===== src/rtl/ctrl_decode_stage_if.sv =====
// ---------------------------------------------------------------------------
// ctrl_decode_stage_if
// Purpose : handshake and control-bundle bus of the registered decode stage.
//           It carries the fetch-side transfer (in_*), the execute-side
//           transfer (out_* plus the decoded control bundle), and the flush
//           and syscall side-band signals.
// Modports: slave  - the decode stage (drives in_ready, out_*, control,
//                    syscall_busy)
//           master - the surrounding pipeline (drives in_*, flush,
//                    out_ready, syscall_ack)
// ---------------------------------------------------------------------------
`ifndef ALU_OP_BIT
`define ALU_OP_BIT 4
`endif
`ifndef WTG_OP_BIT
`define WTG_OP_BIT 4
`endif
`ifndef DM_OP_BIT
`define DM_OP_BIT 3
`endif
`ifndef MUX_RF_REQW_BIT
`define MUX_RF_REQW_BIT 2
`endif
`ifndef MUX_RF_DATAW_BIT
`define MUX_RF_DATAW_BIT 2
`endif
`ifndef MUX_ALU_DATAY_BIT
`define MUX_ALU_DATAY_BIT 2
`endif

interface ctrl_decode_stage_if #(
  parameter int unsigned PC_W     = 32,
  parameter int unsigned ALU_OP_W = `ALU_OP_BIT,
  parameter int unsigned WTG_OP_W = `WTG_OP_BIT,
  parameter int unsigned DM_OP_W  = `DM_OP_BIT
);
  logic                          in_valid;
  logic                          in_ready;
  logic [31:0]                   in_instr;
  logic [PC_W-1:0]               in_pc;
  logic                          flush;
  logic                          out_valid;
  logic                          out_ready;
  logic [PC_W-1:0]               out_pc;
  logic [WTG_OP_W-1:0]           op_wtg;
  logic [ALU_OP_W-1:0]           op_alu;
  logic [DM_OP_W-1:0]            op_datamem;
  logic                          w_en_regfile;
  logic                          w_en_datamem;
  logic [`MUX_RF_REQW_BIT-1:0]   mux_regfile_req_w;
  logic [`MUX_RF_DATAW_BIT-1:0]  mux_regfile_data_w;
  logic [`MUX_ALU_DATAY_BIT-1:0] mux_alu_data_y;
  logic                          is_jump;
  logic                          is_branch;
  logic                          syscall_en;
  logic                          illegal;
  logic                          syscall_busy;
  logic                          syscall_ack;

  modport slave (
    input  in_valid, in_instr, in_pc, flush, out_ready, syscall_ack,
    output in_ready, out_valid, out_pc, op_wtg, op_alu, op_datamem,
           w_en_regfile, w_en_datamem, mux_regfile_req_w, mux_regfile_data_w,
           mux_alu_data_y, is_jump, is_branch, syscall_en, illegal, syscall_busy
  );

  modport master (
    output in_valid, in_instr, in_pc, flush, out_ready, syscall_ack,
    input  in_ready, out_valid, out_pc, op_wtg, op_alu, op_datamem,
           w_en_regfile, w_en_datamem, mux_regfile_req_w, mux_regfile_data_w,
           mux_alu_data_y, is_jump, is_branch, syscall_en, illegal, syscall_busy
  );
endinterface


===== src/rtl/ctrl_decode_stage.sv =====
// ---------------------------------------------------------------------------
// ctrl_decode_stage
// Purpose : registered, valid/ready handshaked MIPS instruction decode.
//           Decodes one instruction per accepted transfer into the core
//           control bundle, holds it under back-pressure, serialises
//           syscalls (RUN/SYSWAIT FSM), supports flush and flags illegal
//           encodings.
// Ports   : clk, rst (synchronous, active-high)
//           bus  - ctrl_decode_stage_if.slave (fetch in_*, execute out_*,
//                  control bundle, flush, syscall_busy/syscall_ack)
//           cnt_branch/cnt_jump/cnt_syscall/cnt_illegal - completed-transfer
//                  counters, present only when CTRL_DECODE_STATS_EN is defined
// Encodings: ALU  ADD0 SUB1 AND2 OR3 XOR4 NOR5 SLT6 SLTU7 SLL8 SRL9 SRA10
//                 LUI11 SLLV12 SRLV13 SRAV14
//            WTG  PC4 0 J26 1 J32 2 BEQ3 BNE4 BLEZ5 BGTZ6 BLTZ7 BGEZ8
//            DM   WD0 SB1 SH2 UB3 UH4
//            req_w RT0 RD1 R31 2 | data_w ALU0 DM1 PC4 2 | alu_y RFB0 EXTS1 EXTZ2
// ---------------------------------------------------------------------------
`ifndef ALU_OP_BIT
`define ALU_OP_BIT 4
`endif
`ifndef WTG_OP_BIT
`define WTG_OP_BIT 4
`endif
`ifndef DM_OP_BIT
`define DM_OP_BIT 3
`endif
`ifndef MUX_RF_REQW_BIT
`define MUX_RF_REQW_BIT 2
`endif
`ifndef MUX_RF_DATAW_BIT
`define MUX_RF_DATAW_BIT 2
`endif
`ifndef MUX_ALU_DATAY_BIT
`define MUX_ALU_DATAY_BIT 2
`endif

module ctrl_decode_stage #(
  parameter int unsigned PC_W     = 32,
  parameter int unsigned ALU_OP_W = `ALU_OP_BIT,
  parameter int unsigned WTG_OP_W = `WTG_OP_BIT,
  parameter int unsigned DM_OP_W  = `DM_OP_BIT,
  parameter int unsigned CNT_W    = 32
) (
  input  logic                clk,
  input  logic                rst,
  ctrl_decode_stage_if.slave  bus
`ifdef CTRL_DECODE_STATS_EN
  ,
  output logic [CNT_W-1:0]    cnt_branch,
  output logic [CNT_W-1:0]    cnt_jump,
  output logic [CNT_W-1:0]    cnt_syscall,
  output logic [CNT_W-1:0]    cnt_illegal
`endif
);
  localparam int unsigned REQW_W = `MUX_RF_REQW_BIT;
  localparam int unsigned DATW_W = `MUX_RF_DATAW_BIT;
  localparam int unsigned ALUY_W = `MUX_ALU_DATAY_BIT;

  localparam logic [ALU_OP_W-1:0] ALU_ADD  = ALU_OP_W'(0);
  localparam logic [ALU_OP_W-1:0] ALU_SUB  = ALU_OP_W'(1);
  localparam logic [ALU_OP_W-1:0] ALU_AND  = ALU_OP_W'(2);
  localparam logic [ALU_OP_W-1:0] ALU_OR   = ALU_OP_W'(3);
  localparam logic [ALU_OP_W-1:0] ALU_XOR  = ALU_OP_W'(4);
  localparam logic [ALU_OP_W-1:0] ALU_NOR  = ALU_OP_W'(5);
  localparam logic [ALU_OP_W-1:0] ALU_SLT  = ALU_OP_W'(6);
  localparam logic [ALU_OP_W-1:0] ALU_SLTU = ALU_OP_W'(7);
  localparam logic [ALU_OP_W-1:0] ALU_SLL  = ALU_OP_W'(8);
  localparam logic [ALU_OP_W-1:0] ALU_SRL  = ALU_OP_W'(9);
  localparam logic [ALU_OP_W-1:0] ALU_SRA  = ALU_OP_W'(10);
  localparam logic [ALU_OP_W-1:0] ALU_LUI  = ALU_OP_W'(11);
  localparam logic [ALU_OP_W-1:0] ALU_SLLV = ALU_OP_W'(12);
  localparam logic [ALU_OP_W-1:0] ALU_SRLV = ALU_OP_W'(13);
  localparam logic [ALU_OP_W-1:0] ALU_SRAV = ALU_OP_W'(14);

  localparam logic [WTG_OP_W-1:0] WTG_J26  = WTG_OP_W'(1);
  localparam logic [WTG_OP_W-1:0] WTG_J32  = WTG_OP_W'(2);
  localparam logic [WTG_OP_W-1:0] WTG_BEQ  = WTG_OP_W'(3);
  localparam logic [WTG_OP_W-1:0] WTG_BNE  = WTG_OP_W'(4);
  localparam logic [WTG_OP_W-1:0] WTG_BLEZ = WTG_OP_W'(5);
  localparam logic [WTG_OP_W-1:0] WTG_BGTZ = WTG_OP_W'(6);
  localparam logic [WTG_OP_W-1:0] WTG_BLTZ = WTG_OP_W'(7);
  localparam logic [WTG_OP_W-1:0] WTG_BGEZ = WTG_OP_W'(8);

  localparam logic [DM_OP_W-1:0] DM_WD = DM_OP_W'(0);
  localparam logic [DM_OP_W-1:0] DM_SB = DM_OP_W'(1);
  localparam logic [DM_OP_W-1:0] DM_SH = DM_OP_W'(2);
  localparam logic [DM_OP_W-1:0] DM_UB = DM_OP_W'(3);
  localparam logic [DM_OP_W-1:0] DM_UH = DM_OP_W'(4);

  localparam logic [REQW_W-1:0] REQW_RD  = REQW_W'(1);
  localparam logic [REQW_W-1:0] REQW_R31 = REQW_W'(2);
  localparam logic [DATW_W-1:0] DATW_DM  = DATW_W'(1);
  localparam logic [DATW_W-1:0] DATW_PC4 = DATW_W'(2);
  localparam logic [ALUY_W-1:0] ALUY_EXTS = ALUY_W'(1);
  localparam logic [ALUY_W-1:0] ALUY_EXTZ = ALUY_W'(2);

  typedef struct packed {
    logic [WTG_OP_W-1:0] wtg;
    logic [ALU_OP_W-1:0] alu;
    logic [DM_OP_W-1:0]  dm;
    logic                w_rf;
    logic                w_dm;
    logic [REQW_W-1:0]   req_w;
    logic [DATW_W-1:0]   data_w;
    logic [ALUY_W-1:0]   alu_y;
    logic                jump;
    logic                branch;
    logic                sys;
    logic                ill;
  } ctrl_t;

  typedef enum logic [0:0] {S_RUN, S_SYSWAIT} state_e;

  state_e          state_q, state_d;
  logic            valid_q, valid_d;
  ctrl_t           ctrl_q, ctrl_d;
  logic [PC_W-1:0] pc_q, pc_d;
  ctrl_t           dec_c;
  logic            in_ready_c, accept_c, fire_c;

  logic [5:0]  opc_c, fn_c;
  logic [4:0]  rt_c;
  logic [14:0] unused_instr;
  assign opc_c        = bus.in_instr[31:26];
  assign rt_c         = bus.in_instr[20:16];
  assign fn_c         = bus.in_instr[5:0];
  assign unused_instr = {bus.in_instr[25:21], bus.in_instr[15:6]};

  // Instruction decode table; anything unlisted is illegal with all enables 0.
  always_comb begin
    dec_c = '0;
    case (opc_c)
      6'h00: begin
        dec_c.w_rf  = 1'b1;
        dec_c.req_w = REQW_RD;
        case (fn_c)
          6'h00:        dec_c.alu = ALU_SLL;
          6'h02:        dec_c.alu = ALU_SRL;
          6'h03:        dec_c.alu = ALU_SRA;
          6'h04:        dec_c.alu = ALU_SLLV;
          6'h06:        dec_c.alu = ALU_SRLV;
          6'h07:        dec_c.alu = ALU_SRAV;
          6'h20, 6'h21: dec_c.alu = ALU_ADD;
          6'h22, 6'h23: dec_c.alu = ALU_SUB;
          6'h24:        dec_c.alu = ALU_AND;
          6'h25:        dec_c.alu = ALU_OR;
          6'h26:        dec_c.alu = ALU_XOR;
          6'h27:        dec_c.alu = ALU_NOR;
          6'h2A:        dec_c.alu = ALU_SLT;
          6'h2B:        dec_c.alu = ALU_SLTU;
          6'h08: begin
            dec_c      = '0;
            dec_c.jump = 1'b1;
            dec_c.wtg  = WTG_J32;
          end
          6'h0C: begin
            dec_c     = '0;
            dec_c.sys = 1'b1;
          end
          default: begin
            dec_c     = '0;
            dec_c.ill = 1'b1;
          end
        endcase
      end
      // REGIMM: only bltz (rt=0) and bgez (rt=1) exist in this core
      6'h01: begin
        case (rt_c)
          5'd0:    begin dec_c.branch = 1'b1; dec_c.wtg = WTG_BLTZ; end
          5'd1:    begin dec_c.branch = 1'b1; dec_c.wtg = WTG_BGEZ; end
          default: dec_c.ill = 1'b1;
        endcase
      end
      6'h02: begin dec_c.jump = 1'b1; dec_c.wtg = WTG_J26; end
      6'h03: begin
        dec_c.jump   = 1'b1;
        dec_c.wtg    = WTG_J26;
        dec_c.w_rf   = 1'b1;
        dec_c.req_w  = REQW_R31;
        dec_c.data_w = DATW_PC4;
      end
      6'h04: begin dec_c.branch = 1'b1; dec_c.wtg = WTG_BEQ;  end
      6'h05: begin dec_c.branch = 1'b1; dec_c.wtg = WTG_BNE;  end
      6'h06: begin dec_c.branch = 1'b1; dec_c.wtg = WTG_BLEZ; end
      6'h07: begin dec_c.branch = 1'b1; dec_c.wtg = WTG_BGTZ; end
      6'h08, 6'h09: begin dec_c.w_rf = 1'b1; dec_c.alu_y = ALUY_EXTS; dec_c.alu = ALU_ADD;  end
      6'h0A:        begin dec_c.w_rf = 1'b1; dec_c.alu_y = ALUY_EXTS; dec_c.alu = ALU_SLT;  end
      6'h0B:        begin dec_c.w_rf = 1'b1; dec_c.alu_y = ALUY_EXTS; dec_c.alu = ALU_SLTU; end
      6'h0C:        begin dec_c.w_rf = 1'b1; dec_c.alu_y = ALUY_EXTZ; dec_c.alu = ALU_AND;  end
      6'h0D:        begin dec_c.w_rf = 1'b1; dec_c.alu_y = ALUY_EXTZ; dec_c.alu = ALU_OR;   end
      6'h0E:        begin dec_c.w_rf = 1'b1; dec_c.alu_y = ALUY_EXTZ; dec_c.alu = ALU_XOR;  end
      6'h0F:        begin dec_c.w_rf = 1'b1; dec_c.alu_y = ALUY_EXTZ; dec_c.alu = ALU_LUI;  end
      6'h20, 6'h21, 6'h23, 6'h24, 6'h25: begin
        dec_c.w_rf   = 1'b1;
        dec_c.data_w = DATW_DM;
        dec_c.alu_y  = ALUY_EXTS;
        case (opc_c)
          6'h20:   dec_c.dm = DM_SB;
          6'h21:   dec_c.dm = DM_SH;
          6'h24:   dec_c.dm = DM_UB;
          6'h25:   dec_c.dm = DM_UH;
          default: dec_c.dm = DM_WD;
        endcase
      end
      6'h28, 6'h29, 6'h2B: begin
        dec_c.w_dm  = 1'b1;
        dec_c.alu_y = ALUY_EXTS;
        case (opc_c)
          6'h28:   dec_c.dm = DM_SB;
          6'h29:   dec_c.dm = DM_SH;
          default: dec_c.dm = DM_WD;
        endcase
      end
      default: dec_c.ill = 1'b1;
    endcase
  end

  // State and output registers
  always_ff @(posedge clk) begin
    if (rst) begin
      state_q <= S_RUN;
      valid_q <= 1'b0;
      ctrl_q  <= '0;
      pc_q    <= '0;
    end else begin
      state_q <= state_d;
      valid_q <= valid_d;
      ctrl_q  <= ctrl_d;
      pc_q    <= pc_d;
    end
  end

  // Handshake, flush priority and syscall-serialisation next state
  always_comb begin
    state_d    = state_q;
    valid_d    = valid_q;
    ctrl_d     = ctrl_q;
    pc_d       = pc_q;
    in_ready_c = (state_q == S_RUN) && (!valid_q || bus.out_ready) && !bus.flush;
    accept_c   = bus.in_valid && in_ready_c;
    fire_c     = valid_q && bus.out_ready && !bus.flush;

    if (bus.flush) begin
      valid_d = 1'b0;
    end else if (accept_c) begin
      valid_d = 1'b1;
      ctrl_d  = dec_c;
      pc_d    = bus.in_pc;
    end else if (bus.out_ready) begin
      valid_d = 1'b0;
    end

    case (state_q)
      S_RUN:     if (accept_c && dec_c.sys) state_d = S_SYSWAIT;
      S_SYSWAIT: if (bus.flush || bus.syscall_ack) state_d = S_RUN;
      default:   state_d = S_RUN;
    endcase
  end

  assign bus.in_ready           = in_ready_c;
  assign bus.out_valid          = valid_q;
  assign bus.out_pc             = pc_q;
  assign bus.op_wtg             = ctrl_q.wtg;
  assign bus.op_alu             = ctrl_q.alu;
  assign bus.op_datamem         = ctrl_q.dm;
  assign bus.w_en_regfile       = ctrl_q.w_rf;
  assign bus.w_en_datamem       = ctrl_q.w_dm;
  assign bus.mux_regfile_req_w  = ctrl_q.req_w;
  assign bus.mux_regfile_data_w = ctrl_q.data_w;
  assign bus.mux_alu_data_y     = ctrl_q.alu_y;
  assign bus.is_jump            = ctrl_q.jump;
  assign bus.is_branch          = ctrl_q.branch;
  assign bus.syscall_en         = ctrl_q.sys;
  assign bus.illegal            = ctrl_q.ill;
  assign bus.syscall_busy       = (state_q == S_SYSWAIT);

`ifdef CTRL_DECODE_STATS_EN
  logic [CNT_W-1:0] cnt_branch_q, cnt_jump_q, cnt_syscall_q, cnt_illegal_q;

  // Per-class counters of completed (non-flushed) output transfers
  always_ff @(posedge clk) begin
    if (rst) begin
      cnt_branch_q  <= '0;
      cnt_jump_q    <= '0;
      cnt_syscall_q <= '0;
      cnt_illegal_q <= '0;
    end else if (fire_c) begin
      if (ctrl_q.branch) cnt_branch_q  <= cnt_branch_q  + CNT_W'(1);
      if (ctrl_q.jump)   cnt_jump_q    <= cnt_jump_q    + CNT_W'(1);
      if (ctrl_q.sys)    cnt_syscall_q <= cnt_syscall_q + CNT_W'(1);
      if (ctrl_q.ill)    cnt_illegal_q <= cnt_illegal_q + CNT_W'(1);
    end
  end

  assign cnt_branch  = cnt_branch_q;
  assign cnt_jump    = cnt_jump_q;
  assign cnt_syscall = cnt_syscall_q;
  assign cnt_illegal = cnt_illegal_q;
`else
  logic [CNT_W-1:0] unused_cnt_w;
  logic             unused_fire;
  assign unused_cnt_w = '0;
  assign unused_fire  = fire_c;
`endif
endmodule


===== src/flat_wrapper.sv =====
// flat-port wrapper written by rule: the top's interface ports become plain ports
module ctrl_decode_stage_flat 
#(
  parameter int unsigned PC_W     = 32,
  parameter int unsigned ALU_OP_W = `ALU_OP_BIT,
  parameter int unsigned WTG_OP_W = `WTG_OP_BIT,
  parameter int unsigned DM_OP_W  = `DM_OP_BIT,
  parameter int unsigned CNT_W    = 32
)
  (clk, rst, bus_in_valid, bus_in_instr, bus_in_pc, bus_flush, bus_out_ready, bus_syscall_ack, bus_in_ready, bus_out_valid, bus_out_pc, bus_op_wtg, bus_op_alu, bus_op_datamem, bus_w_en_regfile, bus_w_en_datamem, bus_mux_regfile_req_w, bus_mux_regfile_data_w, bus_mux_alu_data_y, bus_is_jump, bus_is_branch, bus_syscall_en, bus_illegal, bus_syscall_busy);
  ctrl_decode_stage_if #(.PC_W(PC_W), .ALU_OP_W(ALU_OP_W), .WTG_OP_W(WTG_OP_W), .DM_OP_W(DM_OP_W)) bus_i ();
  input  logic clk;
  input  logic rst;
  input wire logic [$bits(bus_i.in_valid)-1:0] bus_in_valid;
  input wire logic [$bits(bus_i.in_instr)-1:0] bus_in_instr;
  input wire logic [$bits(bus_i.in_pc)-1:0] bus_in_pc;
  input wire logic [$bits(bus_i.flush)-1:0] bus_flush;
  input wire logic [$bits(bus_i.out_ready)-1:0] bus_out_ready;
  input wire logic [$bits(bus_i.syscall_ack)-1:0] bus_syscall_ack;
  output wire logic [$bits(bus_i.in_ready)-1:0] bus_in_ready;
  output wire logic [$bits(bus_i.out_valid)-1:0] bus_out_valid;
  output wire logic [$bits(bus_i.out_pc)-1:0] bus_out_pc;
  output wire logic [$bits(bus_i.op_wtg)-1:0] bus_op_wtg;
  output wire logic [$bits(bus_i.op_alu)-1:0] bus_op_alu;
  output wire logic [$bits(bus_i.op_datamem)-1:0] bus_op_datamem;
  output wire logic [$bits(bus_i.w_en_regfile)-1:0] bus_w_en_regfile;
  output wire logic [$bits(bus_i.w_en_datamem)-1:0] bus_w_en_datamem;
  output wire logic [$bits(bus_i.mux_regfile_req_w)-1:0] bus_mux_regfile_req_w;
  output wire logic [$bits(bus_i.mux_regfile_data_w)-1:0] bus_mux_regfile_data_w;
  output wire logic [$bits(bus_i.mux_alu_data_y)-1:0] bus_mux_alu_data_y;
  output wire logic [$bits(bus_i.is_jump)-1:0] bus_is_jump;
  output wire logic [$bits(bus_i.is_branch)-1:0] bus_is_branch;
  output wire logic [$bits(bus_i.syscall_en)-1:0] bus_syscall_en;
  output wire logic [$bits(bus_i.illegal)-1:0] bus_illegal;
  output wire logic [$bits(bus_i.syscall_busy)-1:0] bus_syscall_busy;
  assign bus_i.in_valid = bus_in_valid;
  assign bus_i.in_instr = bus_in_instr;
  assign bus_i.in_pc = bus_in_pc;
  assign bus_i.flush = bus_flush;
  assign bus_i.out_ready = bus_out_ready;
  assign bus_i.syscall_ack = bus_syscall_ack;
  assign bus_in_ready = bus_i.in_ready;
  assign bus_out_valid = bus_i.out_valid;
  assign bus_out_pc = bus_i.out_pc;
  assign bus_op_wtg = bus_i.op_wtg;
  assign bus_op_alu = bus_i.op_alu;
  assign bus_op_datamem = bus_i.op_datamem;
  assign bus_w_en_regfile = bus_i.w_en_regfile;
  assign bus_w_en_datamem = bus_i.w_en_datamem;
  assign bus_mux_regfile_req_w = bus_i.mux_regfile_req_w;
  assign bus_mux_regfile_data_w = bus_i.mux_regfile_data_w;
  assign bus_mux_alu_data_y = bus_i.mux_alu_data_y;
  assign bus_is_jump = bus_i.is_jump;
  assign bus_is_branch = bus_i.is_branch;
  assign bus_syscall_en = bus_i.syscall_en;
  assign bus_illegal = bus_i.illegal;
  assign bus_syscall_busy = bus_i.syscall_busy;
  ctrl_decode_stage #(.PC_W(PC_W), .ALU_OP_W(ALU_OP_W), .WTG_OP_W(WTG_OP_W), .DM_OP_W(DM_OP_W), .CNT_W(CNT_W)) u_core (.clk(clk), .rst(rst), .bus(bus_i));
endmodule

===== config.mk =====
export PLATFORM = asap7
export DESIGN_NAME = ctrl_decode_stage_flat
export DESIGN_NICKNAME = d
export VERILOG_FILES = /design/src/rtl/ctrl_decode_stage_if.sv /design/src/rtl/ctrl_decode_stage.sv /design/src/flat_wrapper.sv
export SDC_FILE = /design/constraint.sdc
export NUM_CORES = 1
export LEC_CHECK = 0
export BUFFER_PORTS_ARGS = -buffer_cell BUFx3_ASAP7_75t_R
export CAP_MARGIN = 10
export CELL_PAD_IN_SITES_DETAIL_PLACEMENT = 0
export CELL_PAD_IN_SITES_GLOBAL_PLACEMENT = 1
export CORE_MARGIN = 1.5
export CORE_UTILIZATION = 40
export CORNER = TC
export CTS_CLUSTER_SIZE = 28
export DETAILED_ROUTE_END_ITERATION = 10
export HOLD_SLACK_MARGIN = 15.0
export PLACE_DENSITY_LB_ADDON = 0.1
export REMOVE_ABC_BUFFERS = 1
export SLEW_MARGIN = 20
export SYNTH_ARGS = -nofsm -noshare
export SYNTH_HDL_FRONTEND = slang
export SYNTH_SLANG_ARGS = --single-unit

===== constraint.sdc =====
# times in ps, capacitances in fF
create_clock -name clk -period 380 [get_ports clk]
set_input_delay 76 -clock clk [delete_from_list [all_inputs] [get_ports clk]]
set_output_delay 76 -clock clk [all_outputs]
set_load 2 [all_outputs]

-- Word-level counts from Yosys, hierarchy flattened
Cells that the tools add are included.
- flip-flop bits (word level): 57
- input bits: 70
- output and inout bits: 58
- word-level logic and storage cells: 108
- equality and inequality tests: 41
- muxes and demuxes: 25
- bitwise gates (word level): 2
- reduce and logical (&&, ||, !) cells: 25
- operator list (operator ; number):
    $eq A6 B6 Y1 const B ; 18
    $eq A6 B4 Y1 const B ; 10
    $pmux W4 S7 ; 2
    $pmux W4 S13 ; 1
    $eq A6 B3 Y1 const B ; 7
    $pmux W12 S3 ; 1
    $eq A6 B2 Y1 const B ; 4
    $reduce_or A22 Y1 ; 1
    $reduce_or A16 Y1 ; 1
    $reduce_or A14 Y1 ; 1
    $logic_not A6 Y1 ; 2
    $pmux W2 S3 ; 2
    $pmux W3 S4 ; 1
    $reduce_or A12 Y1 ; 1
    $pmux W3 S3 ; 1
    $pmux W1 S2 ; 4
    $pmux W2 S2 ; 2
    $pmux W4 S2 ; 1
    $reduce_or A2 Y1 ; 4
    $reduce_or A4 Y1 ; 2
    $mux W1 ; 7
    $eq A6 B1 Y1 const B ; 1
    $pmux W1 S3 ; 2
    $eq A5 B1 Y1 const B ; 1
    10 further kinds ; 16

-- Depth between registers and ports, before layout
Gate-level depths: netlist of the first run.
- depth in word-level cells: 8
- mapped depth: 6
- mapped depth without buffers: 5

-- Worst setup path before layout of the first run
No wires, ideal clock.
- path type: input to register
- start point: input port bus_in_instr[31]
- end point: register u_core.ctrl_q (netlist bit u_core.bus.op_wtg[1])
- library setup time: 20.1 ps
- arrival time: 253.2 ps
- data required time: 359.9 ps
- slack: 106.7 ps
- stages: 5
- path buffers: 0
- path through: OR4x2 -> OR4x1 -> OA21x2 -> OA211x2 -> AOI211x1
- cells in the longest elaborated chain, start to end: 3
- elaborated cells on any way between the ends: 10
- those cells by class: 7 x eq/ne; 1 x mux; 2 x reduce/logical
- ends and longest elaborated chain (what ; RTL line ; text):
    start, declared ; flat_wrapper.sv:15 ; input wire logic [$bits(bus_i.in_instr)-1:0] bus_in_instr;
    $eq A6 B2 Y1 ; ctrl_decode_stage.sv:133 ; case (opc_c)
    $reduce_or A2 Y1 (no line) ; -- ;
    $pmux W4 S7 * ; ctrl_decode_stage.sv:133 ;
    end signal, assigned ; ctrl_decode_stage.sv:229 ; ctrl_q <= ctrl_d;
    end, declared ; ctrl_decode_stage.sv:117 ; ctrl_t ctrl_q, ctrl_d;
Mark *: on every way between the ends. The rest lies on a longest branch, timed or not.
A chain may end at the register's enable or synchronous reset.

-- Worst setup path in the final report of the first run
- start point: register u_core.valid_q, in the netlist u_core.bus.out_valid
- end point: register u_core.pc_q[10], in the netlist u_core.bus.out_pc[10]
- cells in the longest elaborated chain, start to end: 6
- ends and longest elaborated chain (what ; RTL line ; text):
    start, declared ; ctrl_decode_stage.sv:116 ; logic valid_q, valid_d;
    start signal, assigned ; ctrl_decode_stage.sv:228 ; valid_q <= valid_d;
    $logic_not A1 Y1 ; ctrl_decode_stage.sv:240 ; in_ready_c = (state_q == S_RUN) && (!valid_q || bus.out_ready) && !bus.flush;
    $logic_or A1 B1 Y1 ; ctrl_decode_stage.sv:240 ;
    $logic_and A1 B1 Y1 (2 in a row) ; ctrl_decode_stage.sv:240 ;
    $logic_and A1 B1 Y1 ; ctrl_decode_stage.sv:241 ; accept_c = bus.in_valid && in_ready_c;
    $reduce_and A2 Y1 (no line) ; -- ;
    end signal, assigned ; ctrl_decode_stage.sv:230 ; pc_q <= pc_d;
    end, declared ; ctrl_decode_stage.sv:118 ; logic [PC_W-1:0] pc_q, pc_d;
Every way passes these cells.

==> metrics.txt, run 1 <==
Adder-Cell Fraction of Synth Area=0; worst r2r src=u_core.bus.out_valid; crit path launch type=register; simple-gate area share of the yosys netlist=0.199; starting density of the core=0.416; grt ovf=0; DRT iter0 DRCs=69; FMAX=3.47 GHz; CTS Buffer Depth=2; Setup TNS=0 ps; RR Endpoint=u_core.bus.out_pc[10]; Die W=13.1 µm; routed length per instance=1.92 µm; Critical Path End Type=register; Max Cap Viol=0; maximum VDD drop=about 2.0 mV; maximum number of pins on one net before global-route repair=31; Hold Path Origin=bus_syscall_ack; FF+latch count, synth=56; hold path depth=3; row count=36; leak pwr=0.0492 µW; Post-Syn Instances=~330; Area Overhead vs Synth=27.4%; WP data required=444 ps; hpwl dp=about 740 µm; synth warn=1; fill count=557; # setup viols final=0; unrepaired setup endpoints after global routing=false; post-route ant nets=0; Hold EP=u_core.bus.syscall_busy; full die area=roughly 170 µm²; Hold WC Path Type=in -> reg; post_cts resized=0; FF-to-FF path depth=5; num ports=between 100 and 150; Port Buf Inserts=112; Core Box Area=97.1 µm²; share of cells above drive strength 1=0.525; xor and xnor area share after synthesis=0; DR vias=approximately 3.2k; Hold Buf Count CTS=0; Relative slew margins=0.672; Post-Syn Area=40.4 µm²; final worst path period need=288 ps; CTS H-tree depth=2; total track usage=0.0672; CTS tree=done; post-synthesis compound-gate area fraction=0.268; vias in the first global route=2994; reg2reg setup slack=approximately 90 ps; Worst Tran Pin Value=105 ps; RePlAce Congestion=0.516; PD cells=approximately 6800 nW/µm²; Data arrival, critical path=around 350 ps; WHS=around 33 ps; clk_skew=roughly 6.8 ps; WL final=971 µm; post-CTS setup buffers=0; ANT cells=0; routed vias/inst=6.39; largest family of logic cells by synthesized area=compound AO/OA/AOI/OAI gates; CTS clock-pin slew for the worst setup and hold paths=53 ps; root buffer cell=BUFx2; Final Max Tran Viols=0; commonest non-fill, non-tap cell in the layout=BUFx3; Synth cell types=30; layout net count=503; Max Fanout on Critical Path=25; fin crit share=0.758; clk sinks=56; drt first pass iters=3; Setup CP Type=reg -> reg; status=completed; most frequent cells in the layout=BUFx3 (117), INVx1 (70), DFFHQNx1 (56), OA211x2 (42), OR2x2 (36); Residual DRC=0; chip height=13.1 µm; Seq/Total Area, Yosys=0.404; synthesized area per cell=0.121 µm²; Worst-Skew Late Latency=about 60 ps; CTS buffer count=5; first-pass GRT wire length=1480 µm; Final Core Density=0.530; Hold Fails Final Rpt=0
## stage by stage
stage / power [µW] / instance area (µm²) / worst slack, ps / std cells
2_1_floorplan: 242 / 38.3 / 23.4 / 308
3_3_place_gp: 281 / 50.8 / 69.3 / 498
3_5_place_dp: 281 / 50.8 / 67.1 / 498
4_1_cts: 355 / 51.5 / 91.3 / 506
5_1_grt: 364 / 51.5 / 77.9 / 506
6_report: 352 / 51.5 / 92.1 / 506
## synthesized netlist by cell type (all sizes together)
| library cell | number | share of area |
|---|---|---|
| AO221 | 3 | 0.011 |
| OR4 | 6 | 0.016 |
| AO21 | 14 | 0.030 |
| OR5 | 1 | 0.0029 |
| OAI22 | 2 | 0.0072 |
| AOI21 | 6 | 0.017 |
| INV | 71 | 0.077 |
| NAND2 | 10 | 0.022 |
| AND3 | 3 | 0.0065 |
| OR2 | 37 | 0.081 |
| OA21 | 10 | 0.025 |
| AND5 | 1 | 0.0029 |
| DFFHQN | 56 | 0.40 |
| AND2 | 7 | 0.015 |
| AND4 | 4 | 0.010 |
| OA33 | 2 | 0.0072 |
| NOR2 | 8 | 0.017 |
| BUF | 25 | 0.051 |
| AOI211 | 4 | 0.017 |
| OR3 | 12 | 0.026 |
| AO32 | 1 | 0.0029 |
| OAI21 | 4 | 0.012 |
| OA211 | 42 | 0.12 |
| OA22 | 2 | 0.0072 |
| AOI221 | 2 | 0.010 |
## cell type report
class | count | area (µm²) | area share
Timing Repair Buffer | 118 | 10.4 | 0.202
Inverter | 71 | 3.12 | 0.0606
Sequential cell | 56 | 16.3 | 0.317
Multi-Input combinational cell | 181 | 18.9 | 0.367
Tap cell | 72 | 2.10 | 0.0408
Clock inverter | 2 | 0.175 | 0.00340
Clock buffer | 6 | 0.481 | 0.00935
## flip-flops by register name (all words and copies together) (netlist names), 2 cells and up
signal,flops
u_core.bus.mux_regfile_data_w,2
u_core.bus.out_pc,32
u_core.bus.mux_alu_data_y,2
u_core.bus.op_alu,4
u_core.bus.op_datamem,3
u_core.bus.op_wtg,4
## cells by family (layout without fill, tap and decap cells)
family,Yosys count,after routing
buffers and inverters,96,197
AO/OA/AOI/OAI,92,92
AND/OR/NAND/NOR,89,89
flip-flops,56,56
## how the worst max path moves through the flow
stage               slack, ps                      endpoint  cells past startpoint            startpoint
CTS                        91          u_core.bus.out_pc[7]                      5  u_core.bus.out_valid
global placement           69         u_core.bus.out_pc[23]                      6         bus_out_ready
global route               78          u_core.bus.out_pc[6]                      5  u_core.bus.out_valid
detailed placement         67          u_core.bus.out_pc[1]                      6         bus_out_ready
finish                     92         u_core.bus.out_pc[10]                      5  u_core.bus.out_valid
floorplan                  23  u_core.bus.mux_alu_data_y[1]                      5         bus_out_ready
## critical path, stage by stage (launching register included)
cell	delay, ps
DFFHQNx1	69
NOR2x1	20
OR4x1	73
BUFx3	53
OR2x2	34
OA211x2	34
## routing by layer
layer | up-vias | wire (µm) | GRT usage
M3 | 192 | 421 | 0.124
M7 | - | 0 | 0
M4 | 65 | 86 | 0.0251
M2 | 1675 | 395 | 0.155
M5 | 0 | 68 | 0.0249
M1 | 1303 | - | -
M6 | 0 | 0 | 0
## report_power, final
group / total, µW / internal [µW] / switching, µW / leakage (µW)
combinational: 84.6 / 44.9 / 39.6 / 0.0360
sequential: 188 / 185 / 3.28 / 0.0125
clock: 79.0 / 21.4 / 57.6 / 0.000682
No activity file was read; power rests on OpenSTA's default activity.
==> inputs of run 2 (changes only) <==
--- a/config.mk
+++ b/config.mk
@@ -5,12 +5,13 @@
 export SDC_FILE = /design/constraint.sdc
 export NUM_CORES = 1
 export LEC_CHECK = 0
+export ABC_AREA = 1
 export BUFFER_PORTS_ARGS = -buffer_cell BUFx3_ASAP7_75t_R
 export CAP_MARGIN = 10
 export CELL_PAD_IN_SITES_DETAIL_PLACEMENT = 0
 export CELL_PAD_IN_SITES_GLOBAL_PLACEMENT = 1
 export CORE_MARGIN = 1.5
-export CORE_UTILIZATION = 40
+export CORE_UTILIZATION = 38
 export CORNER = TC
 export CTS_CLUSTER_SIZE = 28
 export DETAILED_ROUTE_END_ITERATION = 10
==> constraint.sdc (replaced) <==
# times in ps, capacitances in fF
create_clock -name clk -period 270 [get_ports clk]
set_input_delay 54 -clock clk [delete_from_list [all_inputs] [get_ports clk]]
set_output_delay 54 -clock clk [all_outputs]
set_load 2 [all_outputs]
==> run 2 against run 1 <==
Effect of this change:
- sequential power rose by 42%
- combinational power rose by 71%
- clock skew rose by 1.5 ps
- highest routed layer unchanged
- flip-flop and latch count did not move
- critical path type is now reg -> out
- synthesized cell count rose by 6.0%
==> metrics.txt, run 2 <==
leak pwr=0.0539 µW (+9.5%); CTS tree=done; asr flop ratio synth=0 (unchanged); hpwl dp=726 µm (-1.9%); DR vias=3342 (+3.3%); Sw Ratio=0.283 (-0.00302); Hold Fails Final Rpt=0 (unchanged); Data arrival, critical path=200 ps (-152 ps); Critical Path End Type=primary output; clk_skew=8.37 ps (+1.53 ps); # setup viols final=0 (unchanged); Post-Syn Instances=353 (+6.0%); commonest non-fill, non-tap cell in the layout=BUFx3; drt first pass iters=2 (-1); delay-heaviest family, CP=flip-flops; WP depth=4 (-1); CTS H-tree depth=2 (unchanged); share of cells above drive strength 1=0.523 (-0.00230); FF+latch count, synth=56 (unchanged); crit path launch type=register; Buf+Inv Stages, Crit Path=2 (+1); Seq/Total Area, Yosys=0.381 (-0.0230); worst r2r src=u_core.bus.syscall_busy; max reg flops=32 (unchanged); row count=38 (+5.6%); FF-to-FF path depth=7 (+2); Core Box Area=109 µm² (+12%); Relative slew margins=0.743 (+0.0708); fill count=619 (+11%); total track usage=0.0637 (-0.00355); post-route ant nets=0 (unchanged); commonest cells in the synthesized netlist=OA21x2 (78), INVx1 (75), DFFHQNx1 (56); ANT cells=0 (unchanged); status=completed; Worst path slowest cell=DFFHQNx1; unrepaired setup endpoints after global routing=false; Final Max Tran Viols=0 (unchanged); Internal=377 µW (+50%); combinational fraction of design power=0.275 (+0.034); Max Cap Viol=0 (unchanged); Post-Syn Area=42.8 µm² (+6.0%); DRT iter0 DRCs=36 (-48%); routed length per instance=1.68 µm (-13%); post_cts resized=0 (unchanged); Area Overhead vs Synth=32.6%; largest cells by area after synthesis=DFFHQNx1 (38%), OA21x2 (19%), INVx1 (7.7%); most frequent cell after synthesis=OA21x2; Setup TNS=0 ps (unchanged); sw power=149 µW (+48%); chip height=13.6 µm (+4.3%); first-pass GRT wire length=1520 µm (+3.3%); Worst Tran Pin Value=82.3 ps (-22.6 ps); most frequent cells in the layout=BUFx3 (114), OA21x2 (78), INVx1 (75), DFFHQNx1 (56), BUFx2 (45); RR Endpoint=u_core.bus.op_wtg[0]; Critical path destination=bus_in_ready; root buffer cell=BUFx2; Max Fanout on Critical Path=2 (-92%); CTS buffer count=5 (unchanged); sequential power share=0.508 (-0.027); final worst path period need=254 ps; Worst-Skew Late Latency=62 ps (+2 ps); fin crit share=0.941; Total Power=526 µW (+50%); maximum number of pins on one net before global-route repair=54 (+74%); routed vias/inst=5.81 (-9.1%); Setup CP Type=reg -> out; clk sinks=56 (unchanged); synthesized area per cell=0.121 µm² (about the same); post-CTS setup buffers=0 (unchanged); starting density of the core=0.394 (-0.0216); Hold Buf Count CTS=38 (+38); WL final=964 µm (-0.72%); full die area=185 µm² (+8.9%); vias in the first global route=3246 (+8.4%); Synth area leader=DFFHQNx1; num ports=128 (unchanged); Port Buf Inserts=112 (unchanged); WP data required=216 ps (-228 ps); Die W=13.6 µm (+4.3%); CTS clock-pin slew for the worst setup and hold paths=52 ps (about the same); maximum VDD drop=3.55 mV (+81%); top_reg_cell synth=DFFHQNx1; CTS Buffer Depth=2 (unchanged); Residual DRC=0 (unchanged); clock power share=0.217 (-0.008); crit path from=u_core.bus.syscall_busy; grt ovf=0 (unchanged); FMAX=3.94 GHz; CP Cell Sequence=INVx4 > NOR2x2 > AND2x2 > BUFx3; RePlAce Congestion=0.503 (-2.4%); PD cells=9260 nW/µm² (+36%); reg2reg setup slack=17 ps (-75 ps); Hold WC Path Type=in -> reg; post-synth top area share=0.381 (-0.0230); layout net count=569 (+13%); max incr delay on CP=72 ps (about the same); Synth cell types=29 (-3.3%); synth warn=1 (unchanged)
-- run 2: cell count changes in the layout (fill, tap and decap cells not counted), sizes merged, moves of 13 or more --
| cell | previous run | this run |
|---|---|---|
| OA21 | 10 | 78 |
| OA211 | 42 | 1 |
| NOR2 | 8 | 21 |
| OR2 | 37 | 3 |
| AOI21 | 6 | 22 |
| BUF | 124 | 164 |
-- run 2: through the flow --
| step | area, µm² | hold WS (ps) | setup WS (ps) | cells | util |
|---|---|---|---|---|---|
| after floorplan | 40.5 | 48.7 | -33.8 | 335 | - |
| after global placement | 53.3 | 52.6 | 23.5 | 529 | 0.491 |
| after detailed placement | 53.3 | 53.8 | 21.8 | 529 | 0.491 |
| after CTS | 56.7 | 15.9 | 14.6 | 574 | 0.522 |
| after global routing | 56.8 | 16.6 | 5.46 | 575 | 0.523 |
| final | 56.8 | 21.5 | 15.9 | 575 | 0.523 |
-- run 2: power by group through the flow --
stage	combinational [µW]	sequential, µW	clock [µW]
global route	153	268	124
detailed placement	136	278	0
floorplan	79.0	278	0
global placement	136	278	0
CTS	146	267	116
finish	145	267	114
-- run 2: worst min-delay path by stage --
stage / startpoint / end / slack [ps] / depth (start not counted)
2_1_floorplan: rst / u_core.bus.syscall_busy / 49 / 1
3_3_place_gp: u_core.bus.w_en_datamem / u_core.bus.w_en_datamem / 53 / 1
3_5_place_dp: u_core.bus.w_en_datamem / u_core.bus.w_en_datamem / 54 / 1
4_1_cts: bus_out_ready / u_core.bus.out_valid / 16 / 3
5_1_grt: bus_in_pc[24] / u_core.bus.out_pc[24] / 17 / 3
6_report: bus_in_pc[25] / u_core.bus.out_pc[25] / 21 / 3
-- run 2: cell families (layout without fill, tap and decap cells) --
group,after synthesis,count (layout),synth area share
AO/OA/AOI/OAI,131,131,0.320
flip-flops,56,56,0.381
AND/OR/NAND/NOR,69,69,0.159
buffers and inverters,97,243,0.140
-- run 2: layout make-up --
type,instances,area [µm²],area share
well taps,76,2.22,0.0390
multi-input cells,200,20.5,0.361
inverters,79,3.67,0.0647
repair buffers,157,13.4,0.236
clock buffers,7,0.642,0.0113
flip-flops and latches,56,16.3,0.288
-- run 2: tightest hold or removal path: stages --
cell	delay [ps]
BUFx2	15
BUFx3	16
OA21x2	22
-- run 2: per-layer routing --
| layer | routed length, µm | track usage | up-vias |
|---|---|---|---|
| M1 | - | - | 1410 |
| M2 | 395 | 0.143 | 1703 |
| M3 | 429 | 0.120 | 156 |
| M4 | 66 | 0.0206 | 73 |
| M5 | 72 | 0.0289 | 0 |
| M6 | 0 | 0 | 0 |
| M7 | 0 | 0 | - |
==> inputs of run 3 (changes only) <==
--- a/config.mk
+++ b/config.mk
@@ -6,17 +6,14 @@
 export NUM_CORES = 1
 export LEC_CHECK = 0
 export ABC_AREA = 1
-export BUFFER_PORTS_ARGS = -buffer_cell BUFx3_ASAP7_75t_R
-export CAP_MARGIN = 10
-export CELL_PAD_IN_SITES_DETAIL_PLACEMENT = 0
-export CELL_PAD_IN_SITES_GLOBAL_PLACEMENT = 1
+export CAP_MARGIN = 20
 export CORE_MARGIN = 1.5
-export CORE_UTILIZATION = 38
+export CORE_UTILIZATION = 45
 export CORNER = TC
 export CTS_CLUSTER_SIZE = 28
 export DETAILED_ROUTE_END_ITERATION = 10
+export DONT_BUFFER_PORTS = 1
 export HOLD_SLACK_MARGIN = 15.0
-export PLACE_DENSITY_LB_ADDON = 0.1
 export REMOVE_ABC_BUFFERS = 1
 export SLEW_MARGIN = 20
 export SYNTH_ARGS = -nofsm -noshare
==> run 3 against run 2 <==
Effect of this change:
- setup slack worse by 2.6 ps
- clock skew is 1.5 ps lower
- utilization is 2.4 points higher
- critical path depth is 3 higher
- die area is 12% lower
- sequential power hardly changed
- fmax is 1.0% lower
- combinational power is 24% lower
- first-iteration DRC count is 2.8% lower
- register-to-register slack worse by 4 ps
- clock power is 34% higher
- non-clock buffer count is 70 lower
- largest cell class unchanged
==> metrics.txt, run 3 (synthesis results as in run 2) <==
status=completed; WL final=955 µm (-0.93%); PD cells=10500 nW/µm² (+14%); CTS Buffer Depth=2 (unchanged); root buffer cell=BUFx2; commonest non-fill, non-tap cell in the layout=BUFx2; CTS buffer count=5 (unchanged); WHS=18.4 ps (-3.12 ps); Data arrival, critical path=307 ps (+107 ps); max incr delay on CP=73 ps (about the same); Setup TNS=0 ps (unchanged); Sw Ratio=0.272 (-0.0106); full die area=163 µm² (-12%); starting density of the core=0.466 (+0.0719); total track usage=0.0701 (+0.00639); Hold Fails Final Rpt=0 (unchanged); fin crit share=0.951 (+0.00948); layout net count=499 (-12%); share of cells above drive strength 1=0.447 (-0.0765); RePlAce Congestion=0.510 (+1.4%); combinational fraction of design power=0.207 (-0.068); unrepaired setup endpoints after global routing=false; max reg flops=32 (unchanged); Setup CP Type=reg -> reg; DRT iter0 DRCs=35 (-2.8%); sw power=144 µW (-3.0%); Final Max Tran Viols=0 (unchanged); Relative slew margins=0.664 (-0.0793); Critical Path End Type=register; Max Cap Viol=0 (unchanged); DRT M2 WL=361 µm (-8.6%); clk_skew=6.92 ps (-1.46 ps); num ports=128 (unchanged); Worst Tran Pin Value=108 ps (+25.4 ps); drt first pass iters=3 (+1); crit path launch type=register; sequential power share=0.504 (-0.004); Internal=386 µW (+2.2%); first-pass GRT wire length=1490 µm (-2.1%); Max Fanout on Critical Path=22 (+20); routed vias/inst=6.27 (+7.8%); grt ovf=0 (unchanged); CP Cell Sequence=INVx4 > NOR2x2 > AND3x4 > BUFx6f > OA21x2 > OA21x2 > BUFx2; chip height=12.8 µm (-6.3%); WP data required=320 ps (+104 ps); maximum VDD drop=3.52 mV (-0.73%); routed length per instance=1.91 µm (+14%); Residual DRC=0 (unchanged); most frequent cells in the layout=BUFx2 (87), OA21x2 (78), INVx1 (75), DFFHQNx1 (56), AOI21x1 (22); Area Overhead vs Synth=17.3%; WL M4=98 µm (+48%); Port Buf Inserts=0 (-100%); final worst path period need=257 ps (+2.56 ps); Die W=12.8 µm (-6.3%); DR vias=3133 (-6.3%); CTS tree=done; CTS H-tree depth=2 (unchanged); row count=35 (-7.9%); clk sinks=56 (unchanged); Core Box Area=91.9 µm² (-15%); leak pwr=0.0434 µW (-20%); most frequent CP cell=OA21x2; clock power share=0.288 (+0.071); Final WS setup=13.3 ps (-2.56 ps); vias in the first global route=3081 (-5.1%); Worst path slowest cell=DFFHQNx1; FMAX=3.90 GHz (-1.0%); CTS clock-pin slew for the worst setup and hold paths=52 ps (about the same); dpl ws=13.8 ps (-7.99 ps); DR WL M3=426 µm (-0.70%); post-route ant nets=0 (unchanged); Hold WC Path Type=in -> reg; Worst-Skew Late Latency=61 ps (-2 ps); ANT cells=0 (unchanged); # setup viols final=0 (unchanged); hpwl dp=663 µm (-8.6%); post-CTS setup buffers=0 (unchanged); maximum number of pins on one net before global-route repair=54 (unchanged)
[run 3: per-stage QoR]
| stage | total power [µW] | utilization | cell area (µm²) | std cells |
|---|---|---|---|---|
| after floorplan | 357 | - | 40.5 | 335 |
| after global placement | 366 | 0.469 | 43.1 | 410 |
| after detailed placement | 367 | 0.469 | 43.1 | 410 |
| after CTS | 534 | 0.545 | 50.1 | 499 |
| after global routing | 547 | 0.547 | 50.2 | 500 |
| final | 530 | 0.547 | 50.2 | 500 |
[run 3: what timing repair did]
action,4_1_cts,5_1_grt
hold endpoints to repair,52,1
endpoints found under the setup margin,0,3
gates resized for setup,0,1
hold buffers,81,1
[run 3: area by class of cell]
| cell class | count | area [µm²] |
|---|---|---|
| fillers | 514 | 41.6 |
| multi-input cells | 200 | 20.6 |
| flip-flops and latches | 56 | 16.3 |
| repair buffers | 87 | 6.47 |
| inverters | 79 | 3.67 |
| well taps | 70 | 2.04 |
| clock buffers | 7 | 1.01 |
| clock inverters | 1 | 0.0729 |
[run 3: worst paths after layout]
| path | startpoint | to | slack (ps) | depth (start not counted) |
|---|---|---|---|---|
| worst max-delay path | u_core.bus.syscall_busy | u_core.bus.out_pc[10] | 13 | 7 |
| worst max register to register | u_core.bus.syscall_busy | u_core.bus.out_pc[10] | 13 | 7 |
| worst min register to register | u_core.bus.w_en_datamem | u_core.bus.w_en_datamem | 52 | 1 |
| worst min-delay path | bus_in_instr[2] | u_core.bus.is_jump | 18 | 4 |
[run 3: worst max-delay path, delay by kind of cell (launching register included)]
family	cells	cell delay, ps
AO/OA/AOI/OAI	2	52
buffers and inverters	3	62
flip-flops	1	73
AND/OR/NAND/NOR	2	50
[run 3: power by group through the flow]
stage	combinational, µW	sequential [µW]	clock (µW)
floorplan	79.0	278	0
global placement	88.3	278	0
detailed placement	88.7	278	0
CTS	110	267	157
global route	116	268	162
finish	110	267	153
[run 3: routing by layer]
metal	up-vias	track usage
M2	1604	0.147
M1	1271	-
M7	-	0
M5	2	0.0303
M4	70	0.0300
M6	0	0
M3	186	0.137
